Note: the PDK is modified. The flow below ran on ASAP7 with modified .lib files, in which the cells' delays, pin capacitances and power were randomly rescaled. The results are therefore not those of the original ASAP7. The other PDK files (.lef, .gds, wire RC) are unchanged.

**config.mk**
```make
export PLATFORM = asap7
export DESIGN_NAME = vga_fb_arbiter_flat
export DESIGN_NICKNAME = d
export VERILOG_FILES = /design/src/rtl/vga_axil_pkg.sv /design/src/rtl/vga_fb_arbiter_if.sv /design/src/rtl/vga_sync_fifo.sv /design/src/rtl/vga_fb_arbiter.sv /design/src/flat_wrapper.sv
export SDC_FILE = /design/constraint.sdc
export NUM_CORES = 1
export LEC_CHECK = 0
export BC_NLDM_LIB_FILES = /design/modified/asap7sc7p5t_AO_RVT_FF_nldm_211120.lib /design/modified/asap7sc7p5t_INVBUF_RVT_FF_nldm_220122.lib /design/modified/asap7sc7p5t_OA_RVT_FF_nldm_211120.lib /design/modified/asap7sc7p5t_SIMPLE_RVT_FF_nldm_211120.lib /design/modified/asap7sc7p5t_SEQ_RVT_FF_nldm_220123.lib
export BUFFER_PORTS_ARGS = -buffer_cell BUFx2_ASAP7_75t_R
export CELL_PAD_IN_SITES_DETAIL_PLACEMENT = 0
export CELL_PAD_IN_SITES_GLOBAL_PLACEMENT = 1
export CORE_ASPECT_RATIO = 1.5
export CORE_MARGIN = 2
export CORE_UTILIZATION = 48
export CORNER = BC
export DETAILED_ROUTE_END_ITERATION = 6
export PLACE_DENSITY_LB_ADDON = 0.1
export SLEW_MARGIN = 20
export SYNTH_ARGS = -nofsm -noshare
export SYNTH_HDL_FRONTEND = slang
export SYNTH_SLANG_ARGS = --single-unit
```
**constraint.sdc**
```tcl
# times in ps, capacitances in fF
create_clock -name clk -period 255 [get_ports clk]
set_clock_uncertainty 5 [all_clocks]
set_input_delay 38.25 -clock clk [delete_from_list [all_inputs] [get_ports clk]]
set_output_delay 38.25 -clock clk [all_outputs]
set_load 0.5 [all_outputs]
```
**src/rtl/vga_axil_pkg.sv**
```systemverilog
// rtl/vga_axil_pkg.sv - shared types for the VGA framebuffer path
package vga_axil_pkg;

    localparam int AXIL_DATA_W = 32;
    localparam int FB_ADDR_W   = 16;

    typedef logic [AXIL_DATA_W-1:0] axil_data_t;
    typedef logic [FB_ADDR_W-1:0]   fb_addr_t;
    typedef axil_data_t             fb_data_t;

    typedef enum logic [1:0] {
        FETCH_IDLE,
        FETCH_RUN,
        FETCH_FLUSH
    } fetch_state_e;

    typedef enum logic [2:0] {
        GntNone,
        GntCpuRd,
        GntCpuWrBuf,
        GntCpuWr,
        GntFetch
    } grant_e;

endpackage

```
**src/rtl/vga_fb_arbiter_if.sv**
```systemverilog
// rtl/vga_fb_arbiter_if.sv - CPU, scanout and RAM signals of the framebuffer arbiter
interface vga_fb_arbiter_if #(
    parameter int DATA_W = 32,
    parameter int ADDR_W = 16
);
    logic              cpu_write_en;
    logic [ADDR_W-1:0] cpu_addr_write;
    logic [DATA_W-1:0] cpu_wdata;
    logic              cpu_read_en;
    logic [ADDR_W-1:0] cpu_addr_read;
    logic [DATA_W-1:0] cpu_rdata;
    logic              frame_start;
    logic              pix_ready;
    logic              pix_valid;
    logic [DATA_W-1:0] pix_data;
    logic              underflow;
    logic              mem_en;
    logic              mem_we;
    logic [ADDR_W-1:0] mem_addr;
    logic [DATA_W-1:0] mem_wdata;
    logic [DATA_W-1:0] mem_rdata;

    modport slave (
        input  cpu_write_en, cpu_addr_write, cpu_wdata,
        input  cpu_read_en, cpu_addr_read,
        output cpu_rdata,
        input  frame_start, pix_ready,
        output pix_valid, pix_data, underflow,
        output mem_en, mem_we, mem_addr, mem_wdata,
        input  mem_rdata
    );

    modport master (
        output cpu_write_en, cpu_addr_write, cpu_wdata,
        output cpu_read_en, cpu_addr_read,
        input  cpu_rdata,
        output frame_start, pix_ready,
        input  pix_valid, pix_data, underflow,
        input  mem_en, mem_we, mem_addr, mem_wdata,
        output mem_rdata
    );
endinterface

```
**src/rtl/vga_sync_fifo.sv**
```systemverilog
// rtl/vga_sync_fifo.sv - show-ahead synchronous FIFO with flush
module vga_sync_fifo #(
    parameter int DATA_W = 32,
    parameter int DEPTH  = 8,
    localparam int PTR_W = $clog2(DEPTH),
    localparam int CNT_W = PTR_W + 1
) (
    input  logic              clk,
    input  logic              arst,
    input  logic              flush,
    input  logic              push,
    input  logic [DATA_W-1:0] din,
    input  logic              pop,
    output logic [DATA_W-1:0] dout,
    output logic              full,
    output logic              empty,
    output logic [CNT_W-1:0]  count
);
    logic [DATA_W-1:0] mem_q [DEPTH];
    logic [PTR_W-1:0]  wr_ptr_q, wr_ptr_d;
    logic [PTR_W-1:0]  rd_ptr_q, rd_ptr_d;
    logic [CNT_W-1:0]  count_q, count_d;
    logic              do_push, do_pop;

    assign empty   = (count_q == '0);
    assign full    = (count_q == CNT_W'(DEPTH));
    assign count   = count_q;
    assign do_pop  = pop && !empty && !flush;
    assign do_push = push && !flush && (!full || do_pop);
    // Head word is forced to zero while empty so the output is defined from reset
    assign dout    = empty ? '0 : mem_q[rd_ptr_q];

    always_comb begin
        wr_ptr_d = wr_ptr_q;
        rd_ptr_d = rd_ptr_q;
        count_d  = count_q;
        if (flush) begin
            wr_ptr_d = '0;
            rd_ptr_d = '0;
            count_d  = '0;
        end else begin
            if (do_push) wr_ptr_d = wr_ptr_q + PTR_W'(1);
            if (do_pop)  rd_ptr_d = rd_ptr_q + PTR_W'(1);
            case ({do_push, do_pop})
                2'b10:   count_d = count_q + CNT_W'(1);
                2'b01:   count_d = count_q - CNT_W'(1);
                default: count_d = count_q;
            endcase
        end
    end

    always_ff @(posedge clk or posedge arst) begin
        if (arst) begin
            wr_ptr_q <= '0;
            rd_ptr_q <= '0;
            count_q  <= '0;
        end else begin
            wr_ptr_q <= wr_ptr_d;
            rd_ptr_q <= rd_ptr_d;
            count_q  <= count_d;
        end
    end

    always_ff @(posedge clk) begin
        if (do_push) mem_q[wr_ptr_q] <= din;
    end
endmodule

```
**src/rtl/vga_fb_arbiter.sv**
```systemverilog
// rtl/vga_fb_arbiter.sv - single-port framebuffer RAM shared by CPU and VGA scanout prefetch
module vga_fb_arbiter
    import vga_axil_pkg::*;
#(
    parameter int DATA_W     = 32,
    parameter int ADDR_W     = 16,
    parameter int FB_DEPTH   = 19200,
    parameter int FIFO_DEPTH = 8
) (
    input  logic            clk,
    input  logic            arst,
    vga_fb_arbiter_if.slave bus
);
    localparam int CNT_W = $clog2(FIFO_DEPTH) + 1;

    grant_e            gnt;
    fetch_state_e      state_q, state_d;
    logic [ADDR_W-1:0] fetch_addr_q, fetch_addr_d;
    logic              inflight_q, inflight_d;
    logic              rd_pending_q, rd_pending_d;
    logic [DATA_W-1:0] rdata_hold_q, rdata_hold_d;
    logic              wbuf_valid_q, wbuf_valid_d;
    logic [ADDR_W-1:0] wbuf_addr_q, wbuf_addr_d;
    logic [DATA_W-1:0] wbuf_data_q, wbuf_data_d;
    logic              underflow_q, underflow_d;

    logic              fetch_ok;
    logic              fifo_full, fifo_empty;
    logic [CNT_W-1:0]  fifo_count;
    logic [DATA_W-1:0] fifo_dout;
    logic              mem_en, mem_we;
    logic [ADDR_W-1:0] mem_addr;
    logic [DATA_W-1:0] mem_wdata;

    // Credit counts in-flight returns so a push can never meet a full FIFO
    assign fetch_ok = (state_q != FETCH_IDLE) &&
                      ((int'(fifo_count) + int'(inflight_q)) < FIFO_DEPTH);

    always_comb begin
        gnt = GntNone;
        if (bus.cpu_read_en)       gnt = GntCpuRd;
        else if (wbuf_valid_q)     gnt = GntCpuWrBuf;
        else if (bus.cpu_write_en) gnt = GntCpuWr;
        else if (fetch_ok)         gnt = GntFetch;
    end

    always_comb begin
        mem_en    = 1'b0;
        mem_we    = 1'b0;
        mem_addr  = '0;
        mem_wdata = '0;
        case (gnt)
            GntCpuRd: begin
                mem_en   = 1'b1;
                mem_addr = bus.cpu_addr_read;
            end
            GntCpuWrBuf: begin
                mem_en    = 1'b1;
                mem_we    = 1'b1;
                mem_addr  = wbuf_addr_q;
                mem_wdata = wbuf_data_q;
            end
            GntCpuWr: begin
                mem_en    = 1'b1;
                mem_we    = 1'b1;
                mem_addr  = bus.cpu_addr_write;
                mem_wdata = bus.cpu_wdata;
            end
            GntFetch: begin
                mem_en   = 1'b1;
                mem_addr = fetch_addr_q;
            end
            default: ;
        endcase
    end

    always_comb begin
        state_d      = state_q;
        fetch_addr_d = fetch_addr_q;
        if (bus.frame_start) begin
            state_d      = FETCH_FLUSH;
            fetch_addr_d = '0;
        end else begin
            case (state_q)
                FETCH_FLUSH: state_d = FETCH_RUN;
                default:     state_d = state_q;
            endcase
            if (gnt == GntFetch)
                fetch_addr_d = (fetch_addr_q == ADDR_W'(FB_DEPTH - 1)) ? '0
                                                                       : fetch_addr_q + ADDR_W'(1);
        end
        // A fetch issued alongside frame_start belongs to the old frame; drop its tag
        inflight_d   = (gnt == GntFetch) && !bus.frame_start;
        rd_pending_d = (gnt == GntCpuRd);
        rdata_hold_d = rd_pending_q ? bus.mem_rdata : rdata_hold_q;

        wbuf_valid_d = wbuf_valid_q && (gnt != GntCpuWrBuf);
        wbuf_addr_d  = wbuf_addr_q;
        wbuf_data_d  = wbuf_data_q;
        if (bus.cpu_write_en && bus.cpu_read_en) begin
            wbuf_valid_d = 1'b1;
            wbuf_addr_d  = bus.cpu_addr_write;
            wbuf_data_d  = bus.cpu_wdata;
        end
        underflow_d = underflow_q || (bus.pix_ready && fifo_empty);
    end

    always_ff @(posedge clk or posedge arst) begin
        if (arst) begin
            state_q      <= FETCH_IDLE;
            fetch_addr_q <= '0;
            inflight_q   <= 1'b0;
            rd_pending_q <= 1'b0;
            rdata_hold_q <= '0;
            wbuf_valid_q <= 1'b0;
            wbuf_addr_q  <= '0;
            wbuf_data_q  <= '0;
            underflow_q  <= 1'b0;
        end else begin
            state_q      <= state_d;
            fetch_addr_q <= fetch_addr_d;
            inflight_q   <= inflight_d;
            rd_pending_q <= rd_pending_d;
            rdata_hold_q <= rdata_hold_d;
            wbuf_valid_q <= wbuf_valid_d;
            wbuf_addr_q  <= wbuf_addr_d;
            wbuf_data_q  <= wbuf_data_d;
            underflow_q  <= underflow_d;
            assert (!(bus.cpu_write_en && wbuf_valid_q))
                else $error("vga_fb_arbiter: write strobe while write buffer full");
            assert (!(inflight_q && fifo_full && !bus.pix_ready && !bus.frame_start))
                else $error("vga_fb_arbiter: prefetch push into full FIFO");
        end
    end

    vga_sync_fifo #(
        .DATA_W(DATA_W),
        .DEPTH (FIFO_DEPTH)
    ) u_fifo (
        .clk  (clk),
        .arst (arst),
        .flush(bus.frame_start),
        .push (inflight_q),
        .din  (bus.mem_rdata),
        .pop  (bus.pix_ready),
        .dout (fifo_dout),
        .full (fifo_full),
        .empty(fifo_empty),
        .count(fifo_count)
    );

    assign bus.mem_en    = mem_en;
    assign bus.mem_we    = mem_we;
    assign bus.mem_addr  = mem_addr;
    assign bus.mem_wdata = mem_wdata;
    assign bus.cpu_rdata = rd_pending_q ? bus.mem_rdata : rdata_hold_q;
    assign bus.pix_valid = !fifo_empty;
    assign bus.pix_data  = fifo_dout;
    assign bus.underflow = underflow_q;
endmodule

```
**src/flat_wrapper.sv**
```systemverilog
// flat-port wrapper written by rule: the top's interface ports become plain ports
module vga_fb_arbiter_flat import vga_axil_pkg::*;
#(
    parameter int DATA_W     = 32,
    parameter int ADDR_W     = 16,
    parameter int FB_DEPTH   = 19200,
    parameter int FIFO_DEPTH = 8
)
  (clk, arst, bus_cpu_write_en, bus_cpu_addr_write, bus_cpu_wdata, bus_cpu_read_en, bus_cpu_addr_read, bus_cpu_rdata, bus_frame_start, bus_pix_ready, bus_pix_valid, bus_pix_data, bus_underflow, bus_mem_en, bus_mem_we, bus_mem_addr, bus_mem_wdata, bus_mem_rdata);
  vga_fb_arbiter_if #(.DATA_W(DATA_W), .ADDR_W(ADDR_W)) bus_i ();
  input  logic clk;
  input  logic arst;
  input wire logic [$bits(bus_i.cpu_write_en)-1:0] bus_cpu_write_en;
  input wire logic [$bits(bus_i.cpu_addr_write)-1:0] bus_cpu_addr_write;
  input wire logic [$bits(bus_i.cpu_wdata)-1:0] bus_cpu_wdata;
  input wire logic [$bits(bus_i.cpu_read_en)-1:0] bus_cpu_read_en;
  input wire logic [$bits(bus_i.cpu_addr_read)-1:0] bus_cpu_addr_read;
  output wire logic [$bits(bus_i.cpu_rdata)-1:0] bus_cpu_rdata;
  input wire logic [$bits(bus_i.frame_start)-1:0] bus_frame_start;
  input wire logic [$bits(bus_i.pix_ready)-1:0] bus_pix_ready;
  output wire logic [$bits(bus_i.pix_valid)-1:0] bus_pix_valid;
  output wire logic [$bits(bus_i.pix_data)-1:0] bus_pix_data;
  output wire logic [$bits(bus_i.underflow)-1:0] bus_underflow;
  output wire logic [$bits(bus_i.mem_en)-1:0] bus_mem_en;
  output wire logic [$bits(bus_i.mem_we)-1:0] bus_mem_we;
  output wire logic [$bits(bus_i.mem_addr)-1:0] bus_mem_addr;
  output wire logic [$bits(bus_i.mem_wdata)-1:0] bus_mem_wdata;
  input wire logic [$bits(bus_i.mem_rdata)-1:0] bus_mem_rdata;
  assign bus_i.cpu_write_en = bus_cpu_write_en;
  assign bus_i.cpu_addr_write = bus_cpu_addr_write;
  assign bus_i.cpu_wdata = bus_cpu_wdata;
  assign bus_i.cpu_read_en = bus_cpu_read_en;
  assign bus_i.cpu_addr_read = bus_cpu_addr_read;
  assign bus_cpu_rdata = bus_i.cpu_rdata;
  assign bus_i.frame_start = bus_frame_start;
  assign bus_i.pix_ready = bus_pix_ready;
  assign bus_pix_valid = bus_i.pix_valid;
  assign bus_pix_data = bus_i.pix_data;
  assign bus_underflow = bus_i.underflow;
  assign bus_mem_en = bus_i.mem_en;
  assign bus_mem_we = bus_i.mem_we;
  assign bus_mem_addr = bus_i.mem_addr;
  assign bus_mem_wdata = bus_i.mem_wdata;
  assign bus_i.mem_rdata = bus_mem_rdata;
  vga_fb_arbiter #(.DATA_W(DATA_W), .ADDR_W(ADDR_W), .FB_DEPTH(FB_DEPTH), .FIFO_DEPTH(FIFO_DEPTH)) u_core (.clk(clk), .arst(arst), .bus(bus_i));
endmodule
```
**asap7_excerpts/config.mk**
```make
# Some lines of asap7/config.mk
# A value set with ?= is a default, which the design's own settings replace.
export DONT_USE_CELLS          = *x1p*_ASAP7* *xp*_ASAP7*
export DONT_USE_CELLS          += SDF* ICG*
export MIN_ROUTING_LAYER       ?= M2
export MIN_CLK_ROUTING_LAYER   ?= M4
export MAX_ROUTING_LAYER       ?= M7
```
**asap7_excerpts/tech.lef**
```lef
# Some lines of asap7/lef/asap7_tech_1x_201209.lef
LAYER M1
  TYPE ROUTING ;
  DIRECTION VERTICAL ;
  PITCH 0.036 ;
  WIDTH 0.018 ;
END M1
LAYER M2
  TYPE ROUTING ;
  DIRECTION HORIZONTAL ;
  WIDTH 0.018 ;
  PITCH 0.045 0.036 ;
END M2
LAYER M3
  TYPE ROUTING ;
  DIRECTION VERTICAL ;
  PITCH 0.036 ;
  WIDTH 0.018 ;
END M3
LAYER M4
  TYPE ROUTING ;
  DIRECTION HORIZONTAL ;
  PITCH 0.048 ;
  WIDTH 0.024 ;
END M4
LAYER M5
  TYPE ROUTING ;
  DIRECTION VERTICAL ;
  PITCH 0.048 ;
  WIDTH 0.024 ;
END M5
LAYER M6
  TYPE ROUTING ;
  DIRECTION HORIZONTAL ;
  PITCH 0.064 ;
  WIDTH 0.032 ;
END M6
LAYER M7
  TYPE ROUTING ;
  DIRECTION VERTICAL ;
  PITCH 0.064 ;
  WIDTH 0.032 ;
  TYPE ROUTING ;
  DIRECTION VERTICAL ;
END M7
# Some lines of asap7/lef/asap7sc7p5t_28_R_1x_220121a.lef
SITE asap7sc7p5t
  CLASS CORE ;
  SIZE 0.054 BY 0.270 ;
END asap7sc7p5t
```
**asap7_excerpts/setRC.tcl**
```tcl
# Some lines of asap7/setRC.tcl
# Resistance in kohm and capacitance in fF, per um of wire. Final timing uses extracted values instead.
set_layer_rc -layer M2 -resistance 4.62311E-02 -capacitance 1.84542E-01
set_layer_rc -layer M3 -resistance 3.63251E-02 -capacitance 1.53955E-01
set_layer_rc -layer M4 -resistance 2.03083E-02 -capacitance 1.89434E-01
set_layer_rc -layer M5 -resistance 1.93005E-02 -capacitance 1.71593E-01
set_layer_rc -layer M6 -resistance 1.18619E-02 -capacitance 1.76146E-01
set_layer_rc -layer M7 -resistance 1.25311E-02 -capacitance 1.47030E-01
set_wire_rc -signal -resistance 3.23151E-02 -capacitance 1.73323E-01
set_wire_rc -clock -resistance 5.13971E-02 -capacitance 1.44549E-01
```
**asap7_excerpts/modified/cells.lib**
```liberty
/* Modified .lib (not the original ASAP7 values) */
/* An excerpt, not the whole library; the values are the modified ones that the flow read. It holds,
   for a selection of cell families, the type with the most total area after synthesis of the first
   run. Some cells of the worst setup path after synthesis of the first run are included. Some of
   that path's arcs have their delay table, with only the index points near the path's slews and
   loads. Of an arc's conditions, only those that set its delay on the path are kept. Further tables
   are examples, with their first few index points only. Units and nominal conditions, the same in
   each file, are given once. Other cells, attributes and tables are omitted. */
/* /design/modified/asap7sc7p5t_AO_RVT_FF_nldm_211120.lib (modified) */
library (asap7sc7p5t_AO_RVT_FF_nldm_211120) {
  delay_model : table_lookup;
  capacitive_load_unit (1,ff);
  leakage_power_unit : "1pW";
  time_unit : "1ps";
  voltage_unit : "1V";
  input_threshold_pct_fall : 50;
  input_threshold_pct_rise : 50;
  nom_voltage : 0.77;
  output_threshold_pct_fall : 50;
  output_threshold_pct_rise : 50;
  slew_lower_threshold_pct_fall : 10;
  slew_lower_threshold_pct_rise : 10;
  slew_upper_threshold_pct_fall : 90;
  slew_upper_threshold_pct_rise : 90;
  lu_table_template (delay_template_7x7_x1) {
    variable_1 : input_net_transition;
    variable_2 : total_output_net_capacitance;
  }
  cell (AO21x1_ASAP7_75t_R) {
    area : 0.08748;
    leakage_power () {
      value : 60.6912;
    }
    pin (Y) {
      direction : output;
      function : "(A1 * A2) + (B)";
    }
    pin (A1) {
      direction : input;
      capacitance : 0.657208;
    }
    pin (A2) {
      direction : input;
      capacitance : 0.672223;
    }
    pin (B) {
      direction : input;
      capacitance : 0.672531;
    }
  }
  cell (AO221x1_ASAP7_75t_R) {
    area : 0.1458;
    pin (Y) {
      direction : output;
      function : "(A1 * A2) + (B1 * B2) + (C)";
      timing () {
        related_pin : "B1";
        timing_sense : positive_unate;
        timing_type : combinational;
        when : "(A1 * !A2 * B2 * !C)";
        cell_fall (delay_template_7x7_x1) {
          index_1 ("10, 20");
          index_2 ("0.72, 1.44, 2.88");
          values ( \
            "17.5513, 19.7734, 23.4655", \
            "19.9952, 22.1989, 25.8914" \
          );
        }
      }
    }
    pin (A1) {
      direction : input;
      capacitance : 0.555862;
    }
    pin (A2) {
      direction : input;
      capacitance : 0.519625;
    }
    pin (B1) {
      direction : input;
      capacitance : 0.604661;
    }
    pin (B2) {
      direction : input;
      capacitance : 0.569841;
    }
    pin (C) {
      direction : input;
      capacitance : 0.566477;
    }
  }
}
/* /design/modified/asap7sc7p5t_INVBUF_RVT_FF_nldm_220122.lib (modified) */
library (asap7sc7p5t_INVBUF_RVT_FF_nldm_211120) {
  lu_table_template (delay_template_7x7_x1) {
    variable_1 : input_net_transition;
    variable_2 : total_output_net_capacitance;
  }
  cell (BUFx2_ASAP7_75t_R) {
    area : 0.0729;
    leakage_power () {
      value : 58.2757;
    }
    pin (Y) {
      direction : output;
      function : "A";
      timing () {
        related_pin : "A";
        timing_sense : positive_unate;
        timing_type : combinational;
        cell_fall (delay_template_7x7_x1) {
          index_1 ("10, 20");
          index_2 ("5.76, 11.52");
          values ( \
            "14.9322, 19.8596", \
            "17.1595, 22.0569" \
          );
        }
      }
    }
    pin (A) {
      direction : input;
      capacitance : 0.461634;
    }
  }
  cell (INVx1_ASAP7_75t_R) {
    area : 0.04374;
    leakage_power () {
      value : 20.8744;
    }
    pin (Y) {
      direction : output;
      function : "!A";
      timing () {
        related_pin : "A";
        timing_sense : negative_unate;
        timing_type : combinational;
        cell_rise (delay_template_7x7_x1) {
          index_1 ("10, 20, 40");
          index_2 ("0.72, 1.44, 2.88");
          values ( \
            "5.68724, 7.54427, 10.8259", \
            "7.47025, 9.93696, 13.8239", \
            "9.96104, 13.2321, 18.439" \
          );
        }
      }
    }
    pin (A) {
      direction : input;
      capacitance : 0.60167;
    }
  }
}
/* /design/modified/asap7sc7p5t_OA_RVT_FF_nldm_211120.lib (modified) */
library (asap7sc7p5t_OA_RVT_FF_nldm_211120) {
  lu_table_template (delay_template_7x7_x1) {
    variable_1 : input_net_transition;
    variable_2 : total_output_net_capacitance;
  }
  power_lut_template (power_template_7x7_x1) {
    variable_1 : input_transition_time;
    variable_2 : total_output_net_capacitance;
  }
  cell (OA211x2_ASAP7_75t_R) {
    area : 0.11664;
    leakage_power () {
      value : 70.3168;
    }
    pin (Y) {
      direction : output;
      function : "(A1 * B * C) + (A2 * B * C)";
      timing () {
        related_pin : "A1";
        timing_sense : positive_unate;
        timing_type : combinational;
        cell_rise (delay_template_7x7_x1) {
          index_1 ("5, 10, 20");
          index_2 ("1.44, 2.88, 5.76");
          values ( \
            "11.2282, 12.9012, 15.6644", \
            "12.0516, 13.6691, 16.4456", \
            "13.637, 15.2938, 18.0598" \
          );
        }
      }
      internal_power () {
        related_pin : "C";
        when : "(!A1 * A2 * B)";
        rise_power (power_template_7x7_x1) {
          index_1 ("5, 10, 20");
          index_2 ("1.44, 2.88");
          values ( \
            "0.16931, 0.173736", \
            "0.16774, 0.172016", \
            "0.165791, 0.169403" \
          );
        }
      }
    }
    pin (A1) {
      direction : input;
      capacitance : 0.514108;
    }
    pin (A2) {
      direction : input;
      capacitance : 0.541898;
    }
    pin (B) {
      direction : input;
      capacitance : 0.415166;
    }
    pin (C) {
      direction : input;
      capacitance : 0.424898;
    }
  }
}
/* /design/modified/asap7sc7p5t_SIMPLE_RVT_FF_nldm_211120.lib (modified) */
library (asap7sc7p5t_SIMPLE_RVT_FF_nldm_250407) {
  lu_table_template (delay_template_7x7) {
    variable_1 : input_net_transition;
    variable_2 : total_output_net_capacitance;
  }
  power_lut_template (power_template_7x7) {
    variable_1 : input_transition_time;
    variable_2 : total_output_net_capacitance;
  }
  cell (AND3x1_ASAP7_75t_R) {
    area : 0.08748;
    cell_leakage_power : 65.1271;
    leakage_power () {
      value : 65.1271;
    }
    pin (Y) {
      direction : output;
      function : "(A * B * C)";
    }
    pin (A) {
      direction : input;
      capacitance : 0.516124;
    }
    pin (B) {
      direction : input;
      capacitance : 0.483833;
    }
    pin (C) {
      direction : input;
      capacitance : 0.509879;
    }
  }
  cell (AND4x1_ASAP7_75t_R) {
    area : 0.10206;
    pin (Y) {
      direction : output;
      function : "(A * B * C * D)";
      timing () {
        related_pin : "B";
        timing_sense : positive_unate;
        timing_type : combinational;
        cell_rise (delay_template_7x7) {
          index_1 ("5, 10, 20, 40");
          index_2 ("0.72, 1.44, 2.88");
          values ( \
            "19.115, 21.8346, 26.3793", \
            "19.9732, 22.686, 27.2279", \
            "21.8238, 24.5307, 29.0731", \
            "24.74, 27.5248, 32.1647" \
          );
        }
      }
    }
    pin (A) {
      direction : input;
      capacitance : 0.519496;
    }
    pin (B) {
      direction : input;
      capacitance : 0.484949;
    }
    pin (C) {
      direction : input;
      capacitance : 0.483568;
    }
    pin (D) {
      direction : input;
      capacitance : 0.497744;
    }
  }
  cell (FAx1_ASAP7_75t_R) {
    area : 0.20412;
    cell_leakage_power : 82.8951;
    leakage_power () {
      value : 82.8951;
    }
    pin (CON) {
      direction : output;
      function : "(!A * !B) + (!A * !CI) + (!B * !CI)";
      timing () {
        related_pin : "A";
        timing_sense : negative_unate;
        timing_type : combinational;
        cell_rise (delay_template_7x7) {
          index_1 ("5, 10, 20");
          index_2 ("0.72, 1.44");
          values ( \
            "9.27043, 11.7652", \
            "10.1643, 12.6674", \
            "11.7993, 14.3023" \
          );
        }
      }
    }
    pin (SN) {
      direction : output;
      function : "(A * B * !CI) + (A * !B * CI) + (!A * B * CI) + (!A * !B * !CI)";
    }
    pin (A) {
      direction : input;
      capacitance : 1.96155;
    }
    pin (B) {
      direction : input;
      capacitance : 2.1523;
    }
    pin (CI) {
      direction : input;
      capacitance : 1.58524;
    }
  }
  cell (NAND2x1_ASAP7_75t_R) {
    area : 0.08748;
    cell_leakage_power : 51.116;
    leakage_power () {
      value : 51.116;
    }
    pin (Y) {
      direction : output;
      function : "(!A) + (!B)";
      timing () {
        related_pin : "A";
        timing_sense : negative_unate;
        timing_type : combinational;
        cell_rise (delay_template_7x7) {
          index_1 ("5, 10, 20");
          index_2 ("0.72, 1.44");
          values ( \
            "6.7468, 8.48876", \
            "8.17276, 9.92513", \
            "10.696, 12.7811" \
          );
        }
      }
      internal_power () {
        related_pin : "B";
        rise_power (power_template_7x7) {
          index_1 ("5, 10, 20");
          index_2 ("0.72, 1.44");
          values ( \
            "0.238273, 0.260509", \
            "0.217319, 0.236611", \
            "0.209911, 0.221452" \
          );
        }
      }
    }
    pin (A) {
      direction : input;
      capacitance : 1.11135;
    }
    pin (B) {
      direction : input;
      capacitance : 1.11297;
    }
  }
  cell (NOR2x1_ASAP7_75t_R) {
    area : 0.08748;
    cell_leakage_power : 40.3682;
    leakage_power () {
      value : 40.3682;
    }
    pin (Y) {
      direction : output;
      function : "(!A * !B)";
      timing () {
        related_pin : "A";
        timing_sense : negative_unate;
        timing_type : combinational;
        cell_fall (delay_template_7x7) {
          index_1 ("10, 20, 40");
          index_2 ("0.72, 1.44, 2.88, 5.76");
          values ( \
            "5.42374, 6.57702, 8.79398, 13.1345", \
            "6.89184, 8.35379, 10.8057, 15.1728", \
            "8.87142, 10.7953, 13.9818, 19.1792" \
          );
        }
      }
    }
    pin (A) {
      direction : input;
      capacitance : 1.08944;
    }
    pin (B) {
      direction : input;
      capacitance : 1.10419;
    }
  }
  cell (OR3x1_ASAP7_75t_R) {
    area : 0.08748;
    cell_leakage_power : 37.1314;
    leakage_power () {
      value : 37.1314;
    }
    pin (Y) {
      direction : output;
      function : "(A) + (B) + (C)";
      timing () {
        related_pin : "A";
        timing_sense : positive_unate;
        timing_type : combinational;
        cell_rise (delay_template_7x7) {
          index_1 ("5, 10");
          index_2 ("0.72, 1.44, 2.88");
          values ( \
            "6.79016, 8.20495, 10.8567", \
            "7.7467, 9.16327, 11.8202" \
          );
        }
      }
    }
    pin (A) {
      direction : input;
      capacitance : 0.699454;
    }
    pin (B) {
      direction : input;
      capacitance : 0.65611;
    }
    pin (C) {
      direction : input;
      capacitance : 0.691507;
    }
  }
  cell (TIEHIx1_ASAP7_75t_R) {
    area : 0.04374;
    cell_leakage_power : 0.631338;
    leakage_power () {
      value : 0.631338;
    }
    pin (H) {
      direction : output;
      function : "1";
    }
  }
  cell (XNOR2x2_ASAP7_75t_R) {
    area : 0.16038;
    cell_leakage_power : 95.7063;
    leakage_power () {
      value : 95.7063;
    }
    pin (Y) {
      direction : output;
      function : "(A * B) + (!A * !B)";
      timing () {
        related_pin : "A";
        timing_sense : non_unate;
        timing_type : combinational;
        cell_rise (delay_template_7x7) {
          index_1 ("5, 10, 20");
          index_2 ("1.44, 2.88");
          values ( \
            "15.7588, 17.4821", \
            "16.6369, 18.3643", \
            "18.1738, 19.8989" \
          );
        }
      }
    }
    pin (A) {
      direction : input;
      capacitance : 0.974016;
    }
    pin (B) {
      direction : input;
      capacitance : 0.912906;
    }
  }
}
/* /design/modified/asap7sc7p5t_SEQ_RVT_FF_nldm_220123.lib (modified) */
library (asap7sc7p5t_SEQ_RVT_FF_nldm_220123) {
  lu_table_template (delay_template_7x7) {
    variable_1 : input_net_transition;
    variable_2 : total_output_net_capacitance;
  }
  power_lut_template (passive_power_template_7x1) {
    variable_1 : input_transition_time;
  }
  cell (DFFASRHQNx1_ASAP7_75t_R) {
    area : 0.37908;
    pin (QN) {
      direction : output;
      function : "IQN";
      timing () {
        related_pin : "CLK";
        timing_sense : non_unate;
        timing_type : rising_edge;
        cell_fall (delay_template_7x7) {
          index_1 ("5, 10");
          index_2 ("2.88, 5.76, 11.52, 23.04");
          values ( \
            "36.0026, 43.4202, 55.3828, 76.737", \
            "37.1868, 44.6022, 56.5643, 77.9001" \
          );
        }
      }
    }
    pin (CLK) {
      direction : input;
      capacitance : 0.538373;
    }
    pin (D) {
      direction : input;
      capacitance : 0.667069;
    }
    pin (RESETN) {
      direction : input;
      capacitance : 0.859113;
    }
    pin (SETN) {
      direction : input;
      capacitance : 1.24597;
    }
    ff (IQN,IQNN) {
      clear : "!SETN";
      clocked_on : "CLK";
      next_state : "!D";
      preset : "!RESETN";
    }
  }
  cell (DFFHQNx1_ASAP7_75t_R) {
    area : 0.2916;
    leakage_power () {
      value : 102.475;
    }
    pin (QN) {
      direction : output;
      function : "IQN";
    }
    pin (CLK) {
      direction : input;
      capacitance : 0.558551;
      internal_power () {
        when : "(!D * !QN)";
        fall_power (passive_power_template_7x1) {
          index_1 ("5, 10");
          values ( \
            "0.751836, 0.745767" \
          );
        }
      }
    }
    pin (D) {
      direction : input;
      capacitance : 0.664844;
    }
    ff (IQN,IQNN) {
      clocked_on : "CLK";
      next_state : "!D";
    }
  }
}
```
# results with the modified .lib
Word level (Yosys, flattened, before mapping) --
Memories as Yosys holds them, arrays and structs flattened. Index checks and enable logic that the tools add are counted.
Word-level totals: input port bits 102, memory bits (writable) 256, output and inout bits 116, word-level logic and storage cells 77, register bits after elaboration 112, memories kept 1
Operators by class: $lt $le $gt $ge 1, add/subtract/negate cells 6, reduce and logical (&&, ||, !) cells 23, eq/ne operators 10, mux-type cells 24
Memories:
- u_core.u_fifo.mem_q | depth 8, width 32, rd ports 1, clocked after Yosys merged registers in 0, wr ports 1, line vga_sync_fifo.sv:19 | logic [DATA_W-1:0] mem_q [DEPTH];
Operators with widths (count):
- $mux W32 | 2
- $pmux W16 S4 | 1
- $pmux W32 S2 | 1
- $mux W16 | 3
- $lt A32 B5 Y1 const B | 1
- $mux W3 | 8
- $add A16 B1 Y16 const B | 1
- $eq A16 B15 Y1 const B | 1
- $reduce_bool A2 Y1 | 5
- $logic_and A1 B1 Y1 | 9
- $pmux W4 S2 | 1
- $add A3 B1 Y3 const B | 2
- $eq A3 B2 Y1 const B | 2
- $add A4 B1 Y5 | 1
- $mux W1 | 5
- $add A4 B1 Y4 const B | 1
- $eq A2 B2 Y1 const B | 2
- $eq A4 B4 Y1 const B | 1
- $logic_not A4 Y1 | 1
- $mux W2 | 2
- $mux W4 | 1
- $reduce_or A4 Y1 | 1
- $sub A4 B1 Y4 const B | 1
- $eq A3 B1 Y1 const B | 1
- other kinds (7) | 10

Depth between registers and ports, before layout --
Gate-level depths: netlist of the first run.
depth after elaboration 10, depth in mapped cells 8, gate-level depth less buffers 6

By module --
From an unflattened synthesis of the first run, not the netlist that was laid out.
Second synthesis, totals: cells, all modules 2034, area, all modules 264.642 µm²
By module, submodules not included:
- vga_sync_fifo | area an instance 186.201 µm², instances 1, cells each 1496, sequential area each 78.440 µm²
- vga_fb_arbiter | area an instance 78.440 µm², instances 1, cells each 538, sequential area each 38.666 µm²

Least setup slack after synthesis of the first run --
OpenSTA, ideal clock, no wires.
path type flip-flop to output port, from register u_core.u_fifo.count_q[0], in the netlist u_core.u_fifo.count[0], to output port bus_mem_addr[15], stages on the path, launching flop included 6, data required time 211.8 ps, path slack 84.3 ps, data arrival time 127.5 ps, buffers on the path 1, cell sequence DFFASRHQNx1 > INVx1 > AND4x1 > NOR2x1 > BUFx2 > AO221x1
Between the ends: cells in the longest elaborated chain, start to end 9, elaborated cells on any way between the ends 12, classes of those cells add/sub: 1; order compare: 1; eq/ne: 4; mux: 5; reduce/logical: 1
RTL lines:
- start, declared | line vga_sync_fifo.sv:22 | logic [CNT_W-1:0] count_q, count_d;
- start signal, assigned | line vga_sync_fifo.sv:60 | count_q <= count_d;
- $add A4 B1 Y5 (*) | line vga_fb_arbiter.sv:37 | ((int'(fifo_count) + int'(inflight_q)) < FIFO_DEPTH);
- $lt A32 B5 Y1 (*) | line vga_fb_arbiter.sv:37
- $logic_and A1 B1 Y1 (*) | line vga_fb_arbiter.sv:36 | assign fetch_ok = (state_q != FETCH_IDLE) &&
- $mux W3 (*) | line vga_fb_arbiter.sv:44 | else if (fetch_ok) gnt = GntFetch;
- $mux W3 (*) | line vga_fb_arbiter.sv:43 | else if (bus.cpu_write_en) gnt = GntCpuWr;
- $mux W3 (*) | line vga_fb_arbiter.sv:42 | else if (wbuf_valid_q) gnt = GntCpuWrBuf;
- $mux W3 (*) | line vga_fb_arbiter.sv:41 | if (bus.cpu_read_en) gnt = GntCpuRd;
- $eq A3 B3 Y1, or another cell as far along | line vga_fb_arbiter.sv:52 | case (gnt)
- $pmux W16 S4 (*) | line vga_fb_arbiter.sv:52
- end, declared | line flat_wrapper.sv:26 | output wire logic [$bits(bus_i.mem_addr)-1:0] bus_mem_addr;
Every way passes the cells marked *; elsewhere a longest branch is shown, timed or not.

Final worst setup path of the first run --
from register u_core.u_fifo.rd_ptr_q[0], to output port bus_pix_data[23]
Between the ends: cells in the longest elaborated chain, start to end 2
RTL lines:
- start, declared | line vga_sync_fifo.sv:21 | logic [PTR_W-1:0] rd_ptr_q, rd_ptr_d;
- start signal, assigned | line vga_sync_fifo.sv:59 | rd_ptr_q <= rd_ptr_d;
- $mem_v2 Z8 W32
- $mux W32 | line vga_sync_fifo.sv:31 | assign dout = empty ? '0 : mem_q[rd_ptr_q];
- end, declared | line flat_wrapper.sv:22 | output wire logic [$bits(bus_i.pix_data)-1:0] bus_pix_data;
Every way passes these cells.

Cells and area after synthesis of the first run, for the excerpt's cell types --
Cells by type:
- DFFHQNx1 | count 256, area of all instances 74.650 µm²
- DFFASRHQNx1 | count 112, area of all instances 42.457 µm²
- NAND2x1 | count 373, area of all instances 32.630 µm²
- OA211x2 | count 143, area of all instances 16.680 µm²
- BUFx2 | count 156, area of all instances 11.372 µm²
- INVx1 | count 208, area of all instances 9.098 µm²
- OR3x1 | count 79, area of all instances 6.911 µm²
- NOR2x1 | count 74, area of all instances 6.474 µm²
- AO21x1 | count 67, area of all instances 5.861 µm²
- AND3x1 | count 47, area of all instances 4.112 µm²
- AND4x1 | count 35, area of all instances 3.572 µm²
- AO221x1 | count 14, area of all instances 2.041 µm²
- XNOR2x2 | count 9, area of all instances 1.443 µm²
- FAx1 | count 1, area of all instances 0.204 µm²
- TIEHIx1 | count 1, area of all instances 0.044 µm²
- types not in the excerpt (23) | count 430, area of all instances 47.458 µm²
- total | count 2005, area of all instances 265.006 µm²

Cell delays on the worst setup path before layout of the first run --
OpenSTA, ideal clock, no wires.
Launch: path type flip-flop to output port, launch clock arrival 0.0 ps
Arcs:
- DFFASRHQNx1 | pins CLK -> QN, transitions rise -> fall, input transition 0.0 ps, output load 7.57 fF, arc delay 46.0 ps, arrival at the output 46.0 ps
- INVx1 | pins A -> Y, transitions fall -> rise, input transition 37.5 ps, output load 1.14 fF, arc delay 11.5 ps, arrival at the output 57.5 ps
- AND4x1 | pins B -> Y, transitions rise -> rise, input transition 13.9 ps, output load 2.15 fF, arc delay 25.6 ps, arrival at the output 83.1 ps
- NOR2x1 | pins A -> Y, transitions rise -> fall, input transition 17.7 ps, output load 2.84 fF, arc delay 10.3 ps, arrival at the output 93.4 ps
- BUFx2 | pins A -> Y, transitions fall -> fall, input transition 12.8 ps, output load 6.59 fF, arc delay 16.3 ps, arrival at the output 109.7 ps
- AO221x1 | pins B1 -> Y, transitions fall -> fall, input transition 13.7 ps, output load 0.50 fF, arc delay 17.8 ps, arrival at the output 127.5 ps
At the end point: data arrival time 127.5 ps, data required time 211.8 ps, path slack 84.3 ps

# results with the modified .lib
==> results_dict.tcl, run 1 <==
set metrics [dict create \
    clock_latency_ps 48 \
    power_mw 5.86 \
    num_io_pins 218 \
    fillCellCount 2924 \
    rsz0062_at_grt "false" \
    dr.pass1.iters 4 \
    outcome "completed" \
    h-tree-depth 1 \
    ant_nets 0 \
    drive_above_1_share 0.357 \
    relSlewSlack 0.677 \
    synth_most_common_cell "NAND2x1" \
    synth_top_area_share 0.282 \
    yosys_warnings 1 \
    stdcell_count 2591 \
    fin_crit_ps 251 \
    cts_made_buffers 23 \
    vias 18800 \
    routabilityCongestion 0.585 \
    fin_area_um2 303 \
    max_freq_mhz 3980 \
    syn_inst 2005 \
    route.detailed.wl_per_inst_um 2.33 \
    ys_seq_elements 368 \
    synth.avg_cell_area_um2 0.132 \
    overflow 0 \
    row_count 105 \
    report.final.setup_viol 0 \
    crit_required_ps 212 \
    grt_pass1_vias 17500 \
    start_util 0.489 \
    cts_tree "done" \
    cts_root_buf "BUFx8" \
    post-route-period-util 0.985 \
    area_growth_pct 14.2 \
    grt_max_degree 50 \
    chipWidth_um 23.2 \
    place_area_um2 283 \
    synthArstFlopShare 0.304 \
    cts.reportedPaths.clkPinSlew_ps 10 \
    wl_m4_um 650 \
    insertedDiodeCount 0 \
    via_per_inst 7.27 \
    layout.nets 2468 \
    grt.total_usage 0.0928 \
    synth_ff_type "DFFHQNx1" \
    p_leak_nw 129 \
    seq_area_frac_synth 0.442 \
    final_hold_viol_count 0 \
    synth_top_area_cell "DFFHQNx1" \
    drc 0 \
    drt-total-wl_mm 6.05 \
    ys_types 38 \
    grt_first_pass_wirelength_mm 9.29 \
    drv_cap 0 \
    clock_path_buffers 3 \
    endpoint_kind "primary output" \
    port_buffers 217 \
    fin_tns_setup_ps 0 \
    synth_area_leaders "DFFHQNx1 (28%), DFFASRHQNx1 (16%), NAND2x1 (12%)" \
    wl_m2_mm 2.25 \
    final_util 0.558 \
    power.density_nw_per_um2 19400 \
    arrival_ps 208 \
    dpl_worst_slack_ps 50.2 \
    drtIter0Drc 394 \
    core_area_um2 542 \
    crit_path_start_kind "register" \
    tightest_slew_ps 103 \
    fin_ws_ps 3.83 \
    critical_path_class "register to primary output" \
    wl_m3_mm 3.03 \
    crit_fanout 46 \
    min_path_type "primary input to register" \
    dpl.hpwl_mm 4.12 \
    hold_ws_ps 2.38 \
    dp_cells 2417 \
    maxSlewViolCount 0 \
    multi_input_area_um2 123 \
    final-seq-area_um2 117 \
    die_h_um 32.8 \
    clkSinkCount 368 \
    fp.dieArea_um2 760 \
    ir_worst_vdd_mv 7.03 \
    synth_area_um2 265 \
    synth_common_cells "NAND2x1 (373), DFFHQNx1 (256), INVx1 (208), BUFx2 (156), OA21x2 (153)" \
]
## power by group
part | leakage (nW) | switching [mW] | internal, mW
sequential | 32.5 | 0.139 | 2.35
clock | 6.08 | 0.814 | 0.848
combinational | 90.8 | 0.871 | 0.841
total | 129 | 1.82 | 4.03
## state kept, by name (all words and copies together), names as in the netlist, 2 cells and up
signal and flops:
u_core.wbuf_addr_q 16, u_core.u_fifo.wr_ptr_q 3, u_core.u_fifo.mem_q 256, u_core.fetch_addr_q 16, u_core.state_q 2, u_core.rdata_hold_q 32, u_core.u_fifo.rd_ptr_q 3, u_core.wbuf_data_q 32
u_core.u_fifo.count 4
## logic make-up (layout without fill, tap and decap cells)
kind of cell | count (synthesis) | after routing | share of synthesized area
flops | 368 | 368 | 0.442
compound gates | 578 | 578 | 0.239
buf+inv | 402 | 667 | 0.0951
xor+xnor | 10 | 10 | 0.00611
fa+ha+maj | 1 | 1 | 0.000770
other cells | 1 | 112 | 0.000165
simple gates | 645 | 645 | 0.217
## per-layer routing
layer / share of wire / global-route usage
M2: 0.37 / 0.204
M3: 0.50 / 0.196
M4: 0.11 / 0.0364
M5: 0.019 / 0.0138
M6: 0 / 0
M7: 0 / 0
## what timing repair did
item                                    CTS  global route
endpoints found under the hold margin   121             8
resized for setup                         0             3
setup buffers                             0             6
hold buffers                            121             6
endpoints found under the setup margin    0            32
## layout by cell type (no fill, tap or decap), types with 12 or more instances in the layout
cell / count
OR3x1: 79
AO21x2: 56
NAND2x1: 370
BUFx3: 57
DFFASRHQNx1: 112
DFFHQNx1: 256
INVx1: 206
BUFx6f: 17
BUFx16f: 23
OAI21x1: 105
OA21x2: 153
AND3x1: 46
AO221x1: 14
BUFx2: 344
AO21x1: 67
AO32x1: 33
NOR2x1: 73
AND2x2: 12
OA211x2: 143
AND4x1: 35
TIEHIx1: 112
## area by class of cell
cell class	instances	share of cell area
clock buffers	29	0.0279
clock inverters	12	0.00299
inverters	209	0.0304
multi-input cells	1234	0.408
flip-flops and latches	368	0.387
well taps	210	0.0202
tie cells	112	0.0162
repair buffers	417	0.107
## worst paths after layout
kind | start | to | slack (ps) | cells past startpoint
min in group asynchronous | arst | u_core.rdata_hold_q[30] | 5 | 3
max in group asynchronous | arst | u_core.rdata_hold_q[6] | 187 | 4
worst max-delay path | u_core.u_fifo.rd_ptr_q[0] | bus_pix_data[23] | 4 | 7
worst max register to register | u_core.u_fifo.count[2] | u_core.u_fifo.mem_q[1][17] | 54 | 7
worst min-delay path | bus_cpu_addr_write[10] | u_core.wbuf_addr_q[10] | 2 | 3
worst min register to register | u_core.u_fifo.mem_q[1][26] | u_core.u_fifo.mem_q[1][26] | 20 | 1
## worst max-delay path, cell delays in order (launching register included)
cell and delay [ps]:
DFFASRHQNx1 31, BUFx6f 15, BUFx6f 20, NAND2x1 18, OA211x2 12, OR3x1 8
AND3x1 16, BUFx2 9
Note: power is estimated with default switching activity, not from simulation.
==> run 2, diff against run 1 <==
Settings changed: PLACE_DENSITY set to 0.82, PLACE_DENSITY_LB_ADDON 0.1 to unset.
# results with the modified .lib
==> run 2 against run 1 <==
  * Register-to-register slack worse by 9 ps
  * Design area is 0.86% lower
  * Sequential power hardly changed
==> results_dict.tcl, run 2 (synthesis results as in run 1) <==
set metrics [dict create \
    outcome "completed" \
    place_area_um2 283 \
    min_path_type "primary input to register" \
    core_area_um2 542 \
    maxSlewViolCount 0 \
    layout_commonest_cell "NAND2x1" \
    drv_cap 0 \
    critical_path_class "register to primary output" \
    relSlewSlack 0.630 \
    dpl.hpwl_mm 3.93 \
    final_hold_viol_count 0 \
    reg2reg_slack_ps 45 \
    drtIter0Drc 432 \
    h-tree-depth 1 \
    ir_worst_vdd_mv 8.47 \
    ant_nets 0 \
    cts_made_buffers 23 \
    area_growth_pct 13.2 \
    reg_top3 "u_core.u_fifo.mem_q: 256 flops, u_core.rdata_hold_q: 32 flops, u_core.wbuf_data_q: 32 flops" \
    via_per_inst 7.27 \
    r2r-end "u_core.u_fifo.mem_q[6][16]" \
    layout.nets 2442 \
    post-route-period-util 0.977 \
    grt_first_pass_wirelength_mm 8.89 \
    crit_fanout 52 \
    cts_root_buf "BUFx8" \
    cts_tree "done" \
    dp_cells 2411 \
    stdcell_count 2564 \
    grt.total_usage 0.0882 \
    port_buffers 217 \
    crit_end "bus_pix_data[22]" \
    grt_max_degree 76 \
    worst-r2r-cell-count 7 \
    power.density_nw_per_um2 19200 \
    num_io_pins 218 \
    chipWidth_um 23.2 \
    post-cts-setup-buffers 0 \
    max_freq_mhz 4010 \
    fp.dieArea_um2 760 \
    clkSinkCount 368 \
    clock_latency_ps 47 \
    start_util 0.489 \
    report.final.setup_viol 0 \
    fin_tns_setup_ps 0 \
    crit_path_start "u_core.u_fifo.rd_ptr_q[0]" \
    drive_above_1_share 0.349 \
    rsz0062_at_grt "false" \
    drc 0 \
    r2r_start "u_core.u_fifo.count[2]" \
    mostFrequentLayoutCells "NAND2x1 (372), BUFx2 (330), DFFHQNx1 (256)" \
    route.detailed.wl_per_inst_um 2.24 \
    largest_reg_flops 256 \
    crit_path_start_kind "register" \
    drt-total-wl_mm 5.74 \
    endpoint_kind "primary output" \
    fin_crit_ps 249 \
    cts.reportedPaths.clkPinSlew_ps 10 \
    clock_path_buffers 3 \
    routabilityCongestion 0.568 \
    top_register "u_core.u_fifo.mem_q" \
    p_leak_nw 128 \
    dr.pass1.iters 4 \
    tightest_slew_ps 118 \
    overflow 0 \
    vias 18600 \
    die_h_um 32.8 \
    fin_area_um2 300 \
    crit_required_ps 212 \
    insertedDiodeCount 0 \
    row_count 105 \
    arrival_ps 206 \
    grt_pass1_vias 16900 \
]
run 2: cell count changes in the layout (fill, tap and decap cells not counted), sizes merged:
cell  change
BUF      -27
run 2: area by class of cell:
type | count | area [µm²]
Clock buffer | 28 | 7.90
Clock inverter | 12 | 0.977
Fill cell | 2814 | 242
Inverter | 209 | 9.20
Multi-Input combinational cell | 1234 | 123
Sequential cell | 368 | 117
Tap cell | 210 | 6.12
Tie cell | 112 | 4.90
Timing Repair Buffer | 391 | 30.4
run 2: layer usage:
metal | wire [µm] | part of all wire | track usage
M2 | 2120 | 0.37 | 0.195
M3 | 2840 | 0.49 | 0.184
M4 | 672 | 0.12 | 0.0356
M5 | 107 | 0.019 | 0.0134
M6 | 2 | 0.00035 | 0
M7 | 0 | 0 | 0
run 2: how the worst min path moves through the flow:
stage | startpoint | end | depth (start not counted)
2_1_floorplan | u_core.u_fifo.mem_q[1][0] | u_core.u_fifo.mem_q[1][0] | 1
3_3_place_gp | u_core.u_fifo.mem_q[1][25] | u_core.u_fifo.mem_q[1][25] | 1
3_5_place_dp | u_core.u_fifo.mem_q[1][23] | u_core.u_fifo.mem_q[1][23] | 1
4_1_cts | bus_mem_rdata[8] | u_core.u_fifo.mem_q[0][8] | 2
5_1_grt | bus_cpu_wdata[23] | u_core.wbuf_data_q[23] | 3
6_report | bus_mem_rdata[10] | u_core.u_fifo.mem_q[0][10] | 2
run 2: through the flow:
step / utilization / setup slack [ps] / power (mW) / hold slack (ps)
floorplan: - / 15.9 / 3.81 / 19.2
global placement: 0.522 / 51.6 / 4.17 / 19.6
detailed placement: 0.522 / 48.5 / 4.18 / 19.8
CTS: 0.553 / 0.706 / 5.79 / 0.00160
global route: 0.553 / 1.45 / 5.93 / 0.308
finish: 0.553 / 5.91 / 5.76 / 1.92
run 2: timing repair:
action	CTS	global route
hold endpoints to repair	83	7
hold buffers	108	5
endpoints found under the setup margin	0	3
gates resized for setup	0	1
run 2: power by group:
part / total (mW) / switching [mW] / internal [mW]
logic: 1.66 / 0.845 / 0.818
registers: 2.49 / 0.148 / 2.35
clock network: 1.60 / 0.810 / 0.793
total: 5.76 / 1.80 / 3.96
run 2: critical path, cell delays in order, from the launching register on:
cell and delay, ps:
DFFASRHQNx1 32, BUFx3 14, BUFx6f 13, NAND2x1 21
OA211x2 13, OR3x1 7, AND3x1 16, BUFx2 9
==> run 3, diff against run 2 <==
Settings changed: REMOVE_ABC_BUFFERS set to 1.
# results with the modified .lib
==> run 3 against run 2 <==
  * The flow now finishes with violations (setup timing)
  * Maximum frequency fell by 10%
  * Non-clock buffer count up 15
  * Design area grew 0.26%
  * Via count up 1.7%
  * Clock power fell by 4%
  * Highest routed layer unchanged
  * Utilization rose by 0.15 points
  * Total power decreased by 1.2%
  * Register-to-register slack improved by 5 ps
  * Combinational power barely moved
  * Setup slack worse by 28 ps
  * Die area is the same
==> results_dict.tcl, run 3 (synthesis results as in run 1) <==
set metrics [dict create \
    outcome "finished with violations" \
    violations "setup timing" \
    drv_cap 0 \
    p_leak_nw 128 \
    grt_max_degree 88 \
    switching_share 0.312 \
    arrival_ps 234 \
    dpl.hpwl_mm 3.96 \
    relSlewSlack 0.341 \
    crit_required_ps 212 \
    cts_made_buffers 23 \
    critical_path_buf_inv_count 2 \
    max_freq_mhz 3600 \
    p_sw_mw 1.78 \
    tightest_slew_ps 211 \
    maxSlewViolCount 0 \
    fin_tns_setup_ps -140 \
    insertedDiodeCount 0 \
    layout_commonest_cell "NAND2x1" \
    grt.total_usage 0.0910 \
    fin_ws_ps -22.5 \
    cp_top_family "simple AND/OR/NAND/NOR gates" \
    drc 0 \
    fp.dieArea_um2 760 \
    drt-total-wl_mm 5.90 \
    h-tree-depth 1 \
    hold_ws_ps 1.41 \
    num_io_pins 218 \
    crit_path_start_kind "register" \
    stdcell_count 2578 \
    report.final.setup_viol 8 \
    fillCellCount 2727 \
    chipWidth_um 23.2 \
    vias 19000 \
    drtIter0Drc 457 \
    dp_cells 2409 \
    post-route-period-util 1.09 \
    cts.reportedPaths.clkPinSlew_ps 16 \
    grt_pass1_vias 17200 \
    overflow 0 \
    layout.nets 2457 \
    largest_reg_flops 256 \
    die_h_um 32.8 \
    dr.pass1.iters 4 \
    cts_root_buf "BUFx8" \
    cts_tree "done" \
    start_util 0.489 \
    final_hold_viol_count 0 \
    comb_power_share 0.291 \
    power.density_nw_per_um2 18900 \
    clkSinkCount 368 \
    row_count 105 \
    fin_crit_ps 277 \
    route.detailed.wl_per_inst_um 2.29 \
    port_buffers 217 \
    ant_nets 0 \
    critical_path_class "register to primary output" \
    slowest_delay_ps 37 \
    grt_first_pass_wirelength_mm 9.22 \
    clkPwrFrac 0.270 \
    clock_path_buffers 3 \
    drive_above_1_share 0.353 \
    crit_fanout 71 \
    seqPwrFrac 0.439 \
    internal_power_mw 3.91 \
    core_area_um2 542 \
    top_register "u_core.u_fifo.mem_q" \
    crit_slowest_cell "DFFASRHQNx1" \
    min_path_type "primary input to async pin" \
    worstPathCellList "BUFx6f, NAND2x1, OA211x2, OR3x1, AND3x1, BUFx2" \
    endpoint_kind "primary output" \
    reg_top3 "u_core.u_fifo.mem_q: 256 flops, u_core.rdata_hold_q: 32 flops, u_core.wbuf_data_q: 32 flops" \
    ir_worst_vdd_mv 6.47 \
    area_growth_pct 13.5 \
    via_per_inst 7.35 \
    clock_latency_ps 50 \
    mostFrequentLayoutCells "NAND2x1 (371), BUFx2 (346), DFFHQNx1 (256)" \
    routabilityCongestion 0.574 \
]
-- run 3: cell count changes in the layout (fill, tap and decap cells not counted), sizes merged --
cell / delta
BUF: +16
INV: -3
CKINVDC: +1
-- run 3: layout make-up --
class	instances	area, µm²	area share
multi-input cells	1234	123	0.410
well taps	210	6.12	0.0204
tie cells	112	4.90	0.0163
clock buffers	29	7.55	0.0251
inverters	209	9.21	0.0306
clock inverters	10	0.933	0.00310
flip-flops and latches	368	117	0.389
repair buffers	406	31.6	0.105
-- run 3: worst paths after layout --
| kind | cells after the start | endpoint | start | slack (ps) |
|---|---|---|---|---|
| max | 6 | bus_pix_data[15] | u_core.u_fifo.rd_ptr_q[0] | -22 |
| min | 4 | u_core.wbuf_data_q[24] | arst | 1 |
| max reg2reg | 5 | u_core.u_fifo.mem_q[2][3] | u_core.u_fifo.count[2] | 50 |
| min reg2reg | 1 | u_core.state_q[1] | u_core.state_q[0] | 18 |
| max in group asynchronous | 4 | u_core.rdata_hold_q[4] | arst | 173 |
| min in group clk | 3 | u_core.rdata_hold_q[8] | bus_mem_rdata[8] | 2 |
-- run 3: timing repair --
item	in CTS	in global routing
resized for setup	2	1
setup endpoints to repair	21	18
pin swaps	0	1
hold endpoints to repair	144	9
hold buffers	120	7
setup buffers	0	3
-- run 3: worst min-delay path: cells and delay by family --
family	cells	cell delay [ps]
buffers and inverters	4	31
-- run 3: metal layers --
metal	routed length, µm	track usage
M2	2150	0.200
M3	2950	0.193
M4	682	0.0329
M6	2	0
M5	121	0.0143
M7	0	0
-- run 3: stage by stage --
step | utilization | power (mW) | setup slack (ps) | instance area (µm²)
after floorplan | - | 3.53 | -316 | 254
after global placement | 0.521 | 4.16 | 45.0 | 283
after detailed placement | 0.521 | 4.17 | 43.3 | 283
after CTS | 0.553 | 5.72 | 2.44 | 300
after global routing | 0.555 | 5.86 | -9.53 | 301
final | 0.555 | 5.69 | -22.5 | 301
-- run 3: power groups by stage --
stage / combinational [mW] / clock (mW) / sequential, mW
2_1_floorplan: 0.888 / 0 / 2.64
3_3_place_gp: 1.61 / 0 / 2.54
3_5_place_dp: 1.63 / 0 / 2.55
4_1_cts: 1.67 / 1.55 / 2.50
5_1_grt: 1.75 / 1.61 / 2.50
6_report: 1.66 / 1.54 / 2.50
